`src/rtl/nrzi_dec.sv`:
```
// NRZI line decoder with SYNC detection, payload delivery and packet-length guard.
// Define NRZI_DEC_UNSTUFF_EN to enable bit unstuffing and stuffing-violation detection.
module nrzi_dec #(
   parameter logic [6:0] MAX_BITS = 7'd92
) (
   input  logic       clk,
   input  logic       rst,
   input  logic       bstr_in,
   input  logic       bstr_in_valid,
   input  logic       eop_in,
   output logic       bstr_out,
   output logic       bstr_out_valid,
   output logic       pkt_start,
   output logic       pkt_end,
   output logic       stuff_err,
   output logic [6:0] bit_cnt
);

   localparam logic [1:0] ST_IDLE = 2'd0;
   localparam logic [1:0] ST_DATA = 2'd1;
   localparam logic [1:0] ST_ERR  = 2'd2;

   logic [1:0] state_reg, state_next;
   logic       prev_line_reg, prev_line_next;
   logic [2:0] zero_cnt_reg, zero_cnt_next;
   logic [6:0] bit_cnt_reg, bit_cnt_next;
   logic       bstr_out_reg, bstr_out_next;
   logic       bstr_out_valid_reg, bstr_out_valid_next;
   logic       pkt_start_reg, pkt_start_next;
   logic       pkt_end_reg, pkt_end_next;
   logic       stuff_err_reg, stuff_err_next;
`ifdef NRZI_DEC_UNSTUFF_EN
   logic [2:0] ones_cnt_reg, ones_cnt_next;
`endif

   logic dec_bit;
   logic deliver;

   // No line transition decodes as 1, a transition as 0.
   assign dec_bit = ~(bstr_in ^ prev_line_reg);

   always_comb begin
      state_next          = state_reg;
      zero_cnt_next       = zero_cnt_reg;
      bit_cnt_next        = bit_cnt_reg;
      bstr_out_next       = 1'b0;
      bstr_out_valid_next = 1'b0;
      pkt_start_next      = 1'b0;
      pkt_end_next        = 1'b0;
      stuff_err_next      = 1'b0;
      deliver             = 1'b0;
`ifdef NRZI_DEC_UNSTUFF_EN
      ones_cnt_next       = ones_cnt_reg;
`endif

      if (eop_in)
         prev_line_next = 1'b1;
      else if (bstr_in_valid)
         prev_line_next = bstr_in;
      else
         prev_line_next = prev_line_reg;

      case (state_reg)
         ST_IDLE: begin
            if (eop_in) begin
               zero_cnt_next = 3'd0;
            end else if (bstr_in_valid) begin
               if (!dec_bit) begin
                  zero_cnt_next = (zero_cnt_reg == 3'd7) ? 3'd7 : zero_cnt_reg + 3'd1;
               end else if (zero_cnt_reg >= 3'd6) begin
                  state_next     = ST_DATA;
                  zero_cnt_next  = 3'd0;
                  bit_cnt_next   = 7'd0;
                  pkt_start_next = 1'b1;
`ifdef NRZI_DEC_UNSTUFF_EN
                  ones_cnt_next  = 3'd1;
`endif
               end else begin
                  zero_cnt_next = 3'd0;
               end
            end
         end

         ST_DATA: begin
            // End of packet takes priority; a bit sampled alongside it is dropped.
            if (eop_in) begin
               state_next    = ST_IDLE;
               zero_cnt_next = 3'd0;
               pkt_end_next  = 1'b1;
            end else if (bstr_in_valid) begin
               if (bit_cnt_reg == MAX_BITS) begin
                  state_next     = ST_ERR;
                  stuff_err_next = 1'b1;
               end else begin
`ifdef NRZI_DEC_UNSTUFF_EN
                  if (ones_cnt_reg == 3'd6) begin
                     if (dec_bit) begin
                        state_next     = ST_ERR;
                        stuff_err_next = 1'b1;
                     end else begin
                        ones_cnt_next = 3'd0;
                     end
                  end else begin
                     deliver       = 1'b1;
                     ones_cnt_next = dec_bit ? ones_cnt_reg + 3'd1 : 3'd0;
                  end
`else
                  deliver = 1'b1;
`endif
               end
            end
         end

         ST_ERR: begin
            if (eop_in) begin
               state_next    = ST_IDLE;
               zero_cnt_next = 3'd0;
            end
         end

         default: begin
            state_next = ST_IDLE;
         end
      endcase

      if (deliver) begin
         bstr_out_next       = dec_bit;
         bstr_out_valid_next = 1'b1;
         bit_cnt_next        = bit_cnt_reg + 7'd1;
      end
   end

   always_ff @(posedge clk or posedge rst) begin
      if (rst) begin
         state_reg          <= ST_IDLE;
         prev_line_reg      <= 1'b1;
         zero_cnt_reg       <= 3'd0;
         bit_cnt_reg        <= 7'd0;
         bstr_out_reg       <= 1'b0;
         bstr_out_valid_reg <= 1'b0;
         pkt_start_reg      <= 1'b0;
         pkt_end_reg        <= 1'b0;
         stuff_err_reg      <= 1'b0;
`ifdef NRZI_DEC_UNSTUFF_EN
         ones_cnt_reg       <= 3'd0;
`endif
      end else begin
         state_reg          <= state_next;
         prev_line_reg      <= prev_line_next;
         zero_cnt_reg       <= zero_cnt_next;
         bit_cnt_reg        <= bit_cnt_next;
         bstr_out_reg       <= bstr_out_next;
         bstr_out_valid_reg <= bstr_out_valid_next;
         pkt_start_reg      <= pkt_start_next;
         pkt_end_reg        <= pkt_end_next;
         stuff_err_reg      <= stuff_err_next;
`ifdef NRZI_DEC_UNSTUFF_EN
         ones_cnt_reg       <= ones_cnt_next;
`endif
      end
   end

   assign bstr_out       = bstr_out_reg;
   assign bstr_out_valid = bstr_out_valid_reg;
   assign pkt_start      = pkt_start_reg;
   assign pkt_end        = pkt_end_reg;
   assign stuff_err      = stuff_err_reg;
   assign bit_cnt        = bit_cnt_reg;

endmodule

```
`config.mk`:
```
export PLATFORM = ihp-sg13g2
export DESIGN_NAME = nrzi_dec
export DESIGN_NICKNAME = d
export VERILOG_FILES = /design/src/rtl/nrzi_dec.sv
export SDC_FILE = /design/constraint.sdc
export NUM_CORES = 1
export LEC_CHECK = 0
export BUFFER_PORTS_ARGS = -buffer_cell sg13g2_buf_2
export CAP_MARGIN = 40
export CORE_AREA = 20 20 83 86
export CTS_BUF_LIST = sg13g2_buf_8
export CTS_CLUSTER_DIAMETER = 200
export DETAILED_ROUTE_END_ITERATION = 6
export DIE_AREA = 0 0 103 106
export GPL_ROUTABILITY_DRIVEN = 0
export PLACE_DENSITY = 0.77
export SLEW_MARGIN = 20
export SYNTH_ARGS = -nofsm -noshare
export SYNTH_HDL_FRONTEND = slang
export SYNTH_SLANG_ARGS = --single-unit
```
`constraint.sdc`:
```
create_clock -name clk -period 2.4 [get_ports clk]
set_clock_uncertainty 0.15 [all_clocks]
set_input_delay 0.12 -clock clk [delete_from_list [all_inputs] [get_ports clk]]
set_output_delay 0.12 -clock clk [all_outputs]
set_load 0.02 [all_outputs]
```
==> metrics, run 1 <==
Antenna Cells=0; DR WL Metal4=~35 microns; Metal2 WL=1843 microns; leakage power=120.9 nW; RSZ-0062 raised after global routing=false; PortBufs=16; utilization after layout=53.41%; synth unique cells=28; Mapped Cells=between 100 and 150; CTS Buf Count=5; Slew HR=86.86%; final instance area=2016 sq um; final setup vio count=0; antenna-violating nets left=0; crit path time final=~1.5 ns; H-tree depth=2; Placeable Area=between 3000 and 4000 sq um; xor/xnor share of the synthesized area=2.490%; Layout fillers=209; Metal3 Wirelength=1115 microns; via/cell ratio=6.175; Worst setup SP type=input port; Well Taps=0; Clk pin slew, worst setup/hold paths=0.03 ns; All-Layer GR Usage=4.190%; CTS tree=done; Mean Syn Cell Area=17.15 sq um; flops & latches, synth=18; Ports=17; worst slew pin tran=around 0.33 ns; Pint=slightly below 0.6 mW; CTS Root Cell=buf_8; mux contribution to synthesized area=around 2.1%; most frequent cells in the layout=dfrbpq_1 (18), buf_2 (16), inv_1 (11), nor3_1 (9); first-pass GRT wire length=just under 5000 microns; CP required=2.27 ns; Wirelength per Cell=23.75 microns; PD cells=343.9 nW/um^2; buffer count from post-CTS setup fixing=0; Crit Path Max Fanout=8; Setup crit end kind=flip-flop; most common cell after layout, fill and taps aside=dfrbpq_1; dpl cells=118; routed wire length=approximately 3000 microns; CP Class=input port to flip-flop; status=finished clean; drt drc=0; total global routing overflow=0; total negative slack=0 ns; Detailed Place HPWL=2293 microns; num rows=16; mapped cell area=1749 sq um; Warnings, synthesis=1; worst hold path class=input port to flip-flop; die area=~11000 sq um; number of global-route vias before repair=768; chip width=103 microns; Seq/Total Area, Yosys=slightly above 50%; Syn Nets=107; f_max=662.0 MHz; CP arrival=1.38 ns; Layout Nets=between 100 and 150; maximum buffer depth of the clock tree=2; Hold Fails Final Rpt=0; proportion of layout cells with a drive suffix above 1=between 10% and 20%; max-fanout violation count=0; Final Cycle Share=62.94%; compound-cell area share of the yosys netlist=roughly 11%; simple-gate area share of the yosys netlist=approximately 28%; initial DRC count=approximately 130; chip height=106 microns; Seq pwr share=60.6%; Syn-to-layout area delta=15.25%; placed inst area=1871 sq um; number of flip-flops in the largest register=7; maximum VDD drop=1.176 mV; Switching Power=0.1100 mW; total clock sinks=18; Sw Share=15.86%; largest family of logic cells by synthesized area=simple AND/OR/NAND/NOR gates; initial antenna violation count=0; vias=778; max-capacitance violation count=0; Clock Power Share=34.1%; final non-filler cell total=126; Worst-Skew Late Latency=0.14 ns; Comb power frac=approximately 5.4%; Initial Utilization=46.35%; fin. max-slew vios=0; Pwr Total=0.6932 mW; largest net degree at the start of global routing=9; first-pass iteration count of the detailed router=4
-- metrics by stage --
step / setup WS, ns / hold WS [ns]
2_1_floorplan: 1.214 / 0.02272
3_3_place_gp: 1.174 / 0.1324
3_5_place_dp: 1.094 / 0.1315
4_1_cts: 0.9021 / 0.04434
5_1_grt: 0.7849 / 0.04455
6_report: 0.8894 / 0.04542
-- Yosys cell counts, drive strengths merged --
master,number,area [sq um]
dfrbpq,18,881.8
a21o,4,50.80
or3,3,38.10
inv,9,48.99
buf,4,52.62
a22oi,1,10.85
a21oi,7,68.95
nand3,2,18.14
nand2b,4,36.29
or4,1,14.52
or2,4,36.29
a221oi,4,58.06
xnor2,1,14.52
nand4,3,32.66
nor2,7,50.80
and3,4,50.80
o21ai,1,9.072
mux2,2,36.29
nor2b,1,9.072
xor2,2,29.03
nand2,7,50.80
and4,1,14.52
nor3,9,81.65
nor4,3,54.43
-- area by class of cell --
cell class	instances	area [sq um]	share of cell area (%)
flip-flops and latches	18	881.8	43.74
multi-input cells	71	765.7	37.98
repair buffers	21	190.5	9.451
clock buffers	5	117.9	5.851
inverters	9	48.99	2.430
clock inverters	2	10.89	0.5401
-- worst paths after layout --
path,slack (ns),cells past startpoint,startpoint,to
worst max register to register,1.10,4,state_reg[1],bit_cnt[6]
worst min-delay path,0.05,3,bstr_in,prev_line_reg
min in group asynchronous,0.15,2,rst,bit_cnt[4]
worst min register to register,0.16,2,zero_cnt_reg[2],zero_cnt_reg[2]
worst max-delay path,0.89,6,eop_in,bit_cnt[6]
max in group asynchronous,1.68,3,rst,bstr_out
-- logic make-up (layout without fill, tap and decap cells) --
family,after synthesis,count (layout)
mux,2,2
xor+xnor,3,3
simple gates,49,49
flops,18,18
compound gates,17,17
buf+inv,13,37
-- what timing repair did --
action                    4_1_cts  5_1_grt
hold buffers                    1        0
gates resized for setup         0        0
hold endpoints to repair        2        0
-- per-layer routing --
metal	global-route usage [%]	up-vias	share of wire, %
Metal4	0.09195	0	1.2
Metal2	12.46	345	62
Metal3	5.332	11	37
Metal1	-	422	-
Metal5	0	-	0
-- critical path, stage by stage --
cell,delay (ns)
dlygate4sd3_1,0.36
buf_2,0.11
nor2_1,0.11
nand3_1,0.28
nor3_1,0.21
mux2_1,0.20
-- power groups by stage --
| stage | Combinational (mW) | Clock [mW] | Sequential (mW) |
|---|---|---|---|
| finish | 0.0372 | 0.236 | 0.420 |
| global route | 0.0413 | 0.254 | 0.420 |
| CTS | 0.0374 | 0.242 | 0.420 |
| detailed placement | 0.0362 | 0 | 0.423 |
| global placement | 0.0349 | 0 | 0.423 |
| floorplan | 0.0209 | 0 | 0.424 |
Note: power is estimated with default switching activity, not from simulation.
==> run 2, diff against run 1 <==
==> constraint.sdc (replaced) <==
create_clock -name clk -period 1.6 [get_ports clk]
set_clock_uncertainty 0.15 [all_clocks]
set_input_delay 0.08 -clock clk [delete_from_list [all_inputs] [get_ports clk]]
set_output_delay 0.08 -clock clk [all_outputs]
set_load 0.02 [all_outputs]
==> run 2 against run 1 <==
Against the previous run: die area did not move; hold slack lost 0.031 ns; combinational power rose by 47%; clock power grew 48%; setup slack worse by 0.77 ns; critical path type unchanged; largest power group unchanged.
==> metrics, run 2 (same netlist as run 1, synthesis figures left out) <==
status=finished clean; f_max=677.0 MHz; Slew HR=86.66% (-0.19 points); Well Taps=0 (unchanged); number of global-route vias before repair=803 (+4.6%); max-fanout violation count=0 (unchanged); maximum buffer depth of the clock tree=2 (unchanged); total clock sinks=18 (unchanged); antenna-violating nets left=0 (unchanged); H-tree depth=2 (unchanged); CTS Root Cell=buf_8; die area=10920 sq um (unchanged); total negative slack=0 ns (unchanged); most common cell after layout, fill and taps aside=dfrbpq_1; max-capacitance violation count=0 (unchanged); Worst setup SP type=input port; Antenna Cells=0 (unchanged); Metal3 Wirelength=1191 microns (+6.8%); Final WS setup=0.1228 ns (-0.7666 ns); crit path time final=approximately 1.5 ns; final setup vio count=0 (unchanged); worst slew pin tran=0.3344 ns (+0.004862 ns); Placeable Area=3774 sq um (unchanged); initial DRC count=33 (-74%); most frequent cells in the layout=dfrbpq_1 (18), buf_2 (16), inv_1 (11), nor3_1 (9); Detailed Place HPWL=2382 microns (+3.9%); Final Cycle Share=92.32%; proportion of layout cells with a drive suffix above 1=19.05% (unchanged); num rows=16 (unchanged); buffer count from post-CTS setup fixing=0 (unchanged); Hold Fails Final Rpt=0 (unchanged); drt drc=0 (unchanged); via/cell ratio=6.238 (+1.0%); Initial Utilization=46.35% (unchanged); fin. max-slew vios=0 (unchanged); CTS tree=done; chip width=103 microns (unchanged); first-pass iteration count of the detailed router=4 (unchanged); first-pass GRT wire length=4788 microns (-1.8%); Setup crit end kind=flip-flop; DR WL Metal4=25 microns (-29%); R2R setup slack=0.29 ns (-0.81 ns); number of flip-flops in the largest register=7 (unchanged); Ports=17 (unchanged); hold slack final=0.01412 ns (-0.03130 ns); Clk pin slew, worst setup/hold paths=0.02 ns (about the same); Layout Nets=131 (unchanged); Pwr Total=1.034 mW (+49%); Syn-to-layout area delta=15.25% (unchanged); placed inst area=1871 sq um (unchanged); PD cells=513.1 nW/um^2 (+49%); CTS Buf Count=5 (unchanged); total global routing overflow=0 (unchanged); worst hold path class=input port to flip-flop; pre-CTS setup slack=0.3209 ns (-0.7735 ns); PortBufs=16 (unchanged); maximum VDD drop=1.978 mV (+68%); routed wire length=2979 microns (-0.47%); chip height=106 microns (unchanged); vias=786 (+1.0%); CP Class=input port to flip-flop; RSZ-0062 raised after global routing=false; Layout fillers=216 (+3.3%); initial antenna violation count=0 (unchanged); CP arrival=1.34 ns (-0.04 ns); final instance area=2016 sq um (unchanged); Crit Path Max Fanout=8 (unchanged); leakage power=119.7 nW (-0.98%); All-Layer GR Usage=4.046% (-0.14 points); Metal2 WL=1762 microns (-4.4%); CP required=1.47 ns (-0.80 ns); largest net degree at the start of global routing=9 (unchanged); Worst-Skew Late Latency=0.14 ns (about the same); Wirelength per Cell=23.64 microns (-0.47%)
-- run 2: through the flow --
stage / cells / util, %
floorplan: 102 / -
global placement: 118 / 49.57
detailed placement: 118 / 49.57
CTS: 126 / 53.41
global route: 126 / 53.41
finish: 126 / 53.41
-- run 2: repair_timing --
action / CTS / global route
hold endpoints to repair: 2 / 0
gates resized for setup: 0 / 0
hold buffers: 1 / 0
-- run 2: worst paths after layout --
path / cells past startpoint / endpoint / start
worst max-delay path: 6 / bit_cnt[6] / eop_in
min in group asynchronous: 2 / state_reg[1] / rst
worst min register to register: 2 / zero_cnt_reg[2] / zero_cnt_reg[2]
worst min-delay path: 3 / prev_line_reg / bstr_in
worst max register to register: 4 / bit_cnt[6] / state_reg[1]
max in group asynchronous: 3 / bit_cnt[0] / rst
-- run 2: cell type report --
class,instances,area [sq um],area share [%]
clock inverters,2,10.89,0.5401
flip-flops and latches,18,881.8,43.74
clock buffers,5,117.9,5.851
inverters,9,48.99,2.430
repair buffers,21,190.5,9.451
multi-input cells,71,765.7,37.98
-- run 2: routing by layer --
| layer | global-route usage (%) | part of all wire [%] |
|---|---|---|
| Metal2 | 11.22 | 59 |
| Metal3 | 5.793 | 40 |
| Metal4 | 0 | 0.84 |
| Metal5 | 0 | 0 |
-- run 2: where the power goes --
part           switching (mW)  internal (mW)
sequential             0.0105          0.620
clock                   0.116          0.233
combinational          0.0334         0.0213
total                   0.160          0.875
-- run 2: worst max-delay path: stages --
cell           delay, ns
dlygate4sd3_1       0.36
buf_2               0.11
nor2_1              0.13
nand3_1             0.30
nor3_1              0.18
mux2_1              0.19
==> run 3, diff against run 2 <==
--- a/config.mk
+++ b/config.mk
@@ -13,7 +13,7 @@
 export DETAILED_ROUTE_END_ITERATION = 6
 export DIE_AREA = 0 0 103 106
 export GPL_ROUTABILITY_DRIVEN = 0
-export PLACE_DENSITY = 0.77
+export PLACE_DENSITY = 0.66
 export SLEW_MARGIN = 20
 export SYNTH_ARGS = -nofsm -noshare
 export SYNTH_HDL_FRONTEND = slang
==> run 3 against run 2 <==
Against the previous run: maximum frequency rose by 0.48%; count of clock-buffer cells in the layout did not move; sequential cell count did not move; non-clock buffer count rose by 1; setup slack improved by 0.0070 ns; power rose by 1.2%; hold slack got worse by 0.0047 ns; sequential power barely moved; via count rose by 2.4%; combinational power rose by 4.4%; global-route usage barely moved; register-to-register slack barely moved; largest power group unchanged.
==> metrics, run 3 (same netlist as run 1, synthesis figures left out) <==
Final Cycle Share=91.88% (-0.44 points); PortBufs=16 (unchanged); Worst setup SP type=input port; antenna-violating nets left=0 (unchanged); chip width=103 microns (unchanged); Final WS setup=0.1299 ns (+0.007035 ns); crit-path cells=dlygate4sd3_1 > buf_2 > nor2_1 > nand3_1 > nor3_1 > mux2_1; most common cell after layout, fill and taps aside=dfrbpq_1; worst r2r path cells=4 (unchanged); Clk pin slew, worst setup/hold paths=0.02 ns (about the same); initial antenna violation count=0 (unchanged); Ports=17 (unchanged); routed wire length=3025 microns (+1.5%); leakage power=119.7 nW (about the same); All-Layer GR Usage=4.065% (+0.019 points); status=finished clean; via/cell ratio=6.339 (+1.6%); post-CTS sizing=0 (unchanged); Syn-to-layout area delta=16.18%; CTS Buf Count=5 (unchanged); Worst setup startpoint=eop_in; initial DRC count=52 (+58%); Placeable Area=3774 sq um (unchanged); Buf/Inv on CP=2 (unchanged); slowest CP cell=dlygate4sd3_1; CP arrival=1.34 ns (about the same); num rows=16 (unchanged); number of flip-flops in the largest register=7 (unchanged); CP required=1.47 ns (about the same); fin. max-slew vios=0 (unchanged); pre-CTS setup slack=0.3109 ns (-0.009996 ns); drt drc=0 (unchanged); CP max stage delay=0.36 ns (about the same); total global routing overflow=0 (unchanged); Crit Path Max Fanout=8 (unchanged); H-tree depth=2 (unchanged); worst r2r src=state_reg[1]; first-pass GRT wire length=4701 microns (-1.8%); proportion of layout cells with a drive suffix above 1=18.90% (-0.15 points); Hold Path Stages=3 (unchanged); worst slew pin tran=0.3322 ns (-0.002197 ns); Well Taps=0 (unchanged); total clock sinks=18 (unchanged); CP Class=input port to flip-flop; R2R setup slack=0.30 ns (about the same); buffer count from post-CTS setup fixing=0 (unchanged); total negative slack=0 ns (unchanged); RR Endpoint=bit_cnt[6]; vias=805 (+2.4%); final non-filler cell total=127 (+0.79%); Layout Nets=132 (+0.76%); PD cells=515.2 nW/um^2 (+0.41%); CP Depth=6 (unchanged); worst hold path class=input port to flip-flop; maximum buffer depth of the clock tree=2 (unchanged); largest net degree at the start of global routing=9 (unchanged); final setup vio count=0 (unchanged); most frequent cells in the layout=dfrbpq_1 (18), buf_2 (16), inv_1 (11), nor3_1 (9); Slew HR=86.75% (+0.088 points); chip height=106 microns (unchanged); Wirelength per Cell=23.82 microns (+0.74%); first-pass iteration count of the detailed router=4 (unchanged); number of global-route vias before repair=791 (-1.5%); CTS tree=done; Critical Path Sink=bit_cnt[6]; Worst-Skew Late Latency=0.14 ns (about the same); Hold Fails Final Rpt=0 (unchanged); Antenna Cells=0 (unchanged); Initial Utilization=46.35% (unchanged); CTS Root Cell=buf_8; maximum VDD drop=2.569 mV (+30%); max-fanout violation count=0 (unchanged); f_max=680.2 MHz (+0.48%); RSZ-0062 raised after global routing=false; Setup crit end kind=flip-flop; Detailed Place HPWL=2263 microns (-5.0%); crit path time final=1.470 ns (-0.007035 ns); largest delay contributor family on the critical path=simple AND/OR/NAND/NOR gates; die area=10920 sq um (unchanged); max-capacitance violation count=0 (unchanged); dpl cells=118 (unchanged)
[run 3: changes by cell type in the layout (fill, tap and decap cells not counted)]
cell | previous run | this run
dlygate4sd3_1 | 1 | 2
[run 3: power by group]
group / total [mW] / switching [mW] / internal (mW)
logic: 0.0572 / 0.0346 / 0.0226
registers: 0.630 / 0.0102 / 0.620
clock network: 0.360 / 0.126 / 0.234
[run 3: area by class of cell]
type                            count  area [sq um]
Timing Repair Buffer               22         206.8
Fill cell                         211          1742
Multi-Input combinational cell     71         765.7
Clock inverter                      2         10.89
Inverter                            9         48.99
Clock buffer                        5         117.9
Sequential cell                    18         881.8
[run 3: per-stage QoR]
step                power [mW]  cell area (sq um)  utilization, %  hold slack [ns]
global route             1.080               2032           53.85          0.01482
floorplan               0.6679               1749               -         -0.01728
finish                   1.047               2032           53.85         0.009426
detailed placement      0.6895               1871           49.57          0.09853
global placement        0.6880               1871           49.57          0.09833
CTS                      1.055               2032           53.85         0.005025
[run 3: worst register-to-register path, delay by kind of cell, from the launching register on]
| kind | cells | stage delay, ns |
|---|---|---|
| and+or+nand+nor | 3 | 0.62 |
| DFF | 1 | 0.22 |
| muxes | 1 | 0.19 |
[run 3: routing by layer]
metal	vias up	wire length, microns	share of wire (%)	global-route usage (%)
Metal1	427	-	-	-
Metal2	370	1629	54	9.977
Metal3	8	1356	45	6.748
Metal4	0	39	1.3	0
Metal5	-	0	0	0
[run 3: how the worst min path moves through the flow]
stage                       start            end  slack [ns]
finish              bstr_in_valid      stuff_err       0.009
global route        bstr_in_valid  prev_line_reg        0.01
CTS                 bstr_in_valid  prev_line_reg       0.005
detailed placement         eop_in  prev_line_reg         0.1
global placement           eop_in  prev_line_reg         0.1
floorplan                  eop_in  prev_line_reg       -0.02
[run 3: what timing repair did]
action / CTS / global route
endpoints found under the hold margin: 2 / 0
hold buffers: 2 / 0
endpoints found under the setup margin: 0 / 0
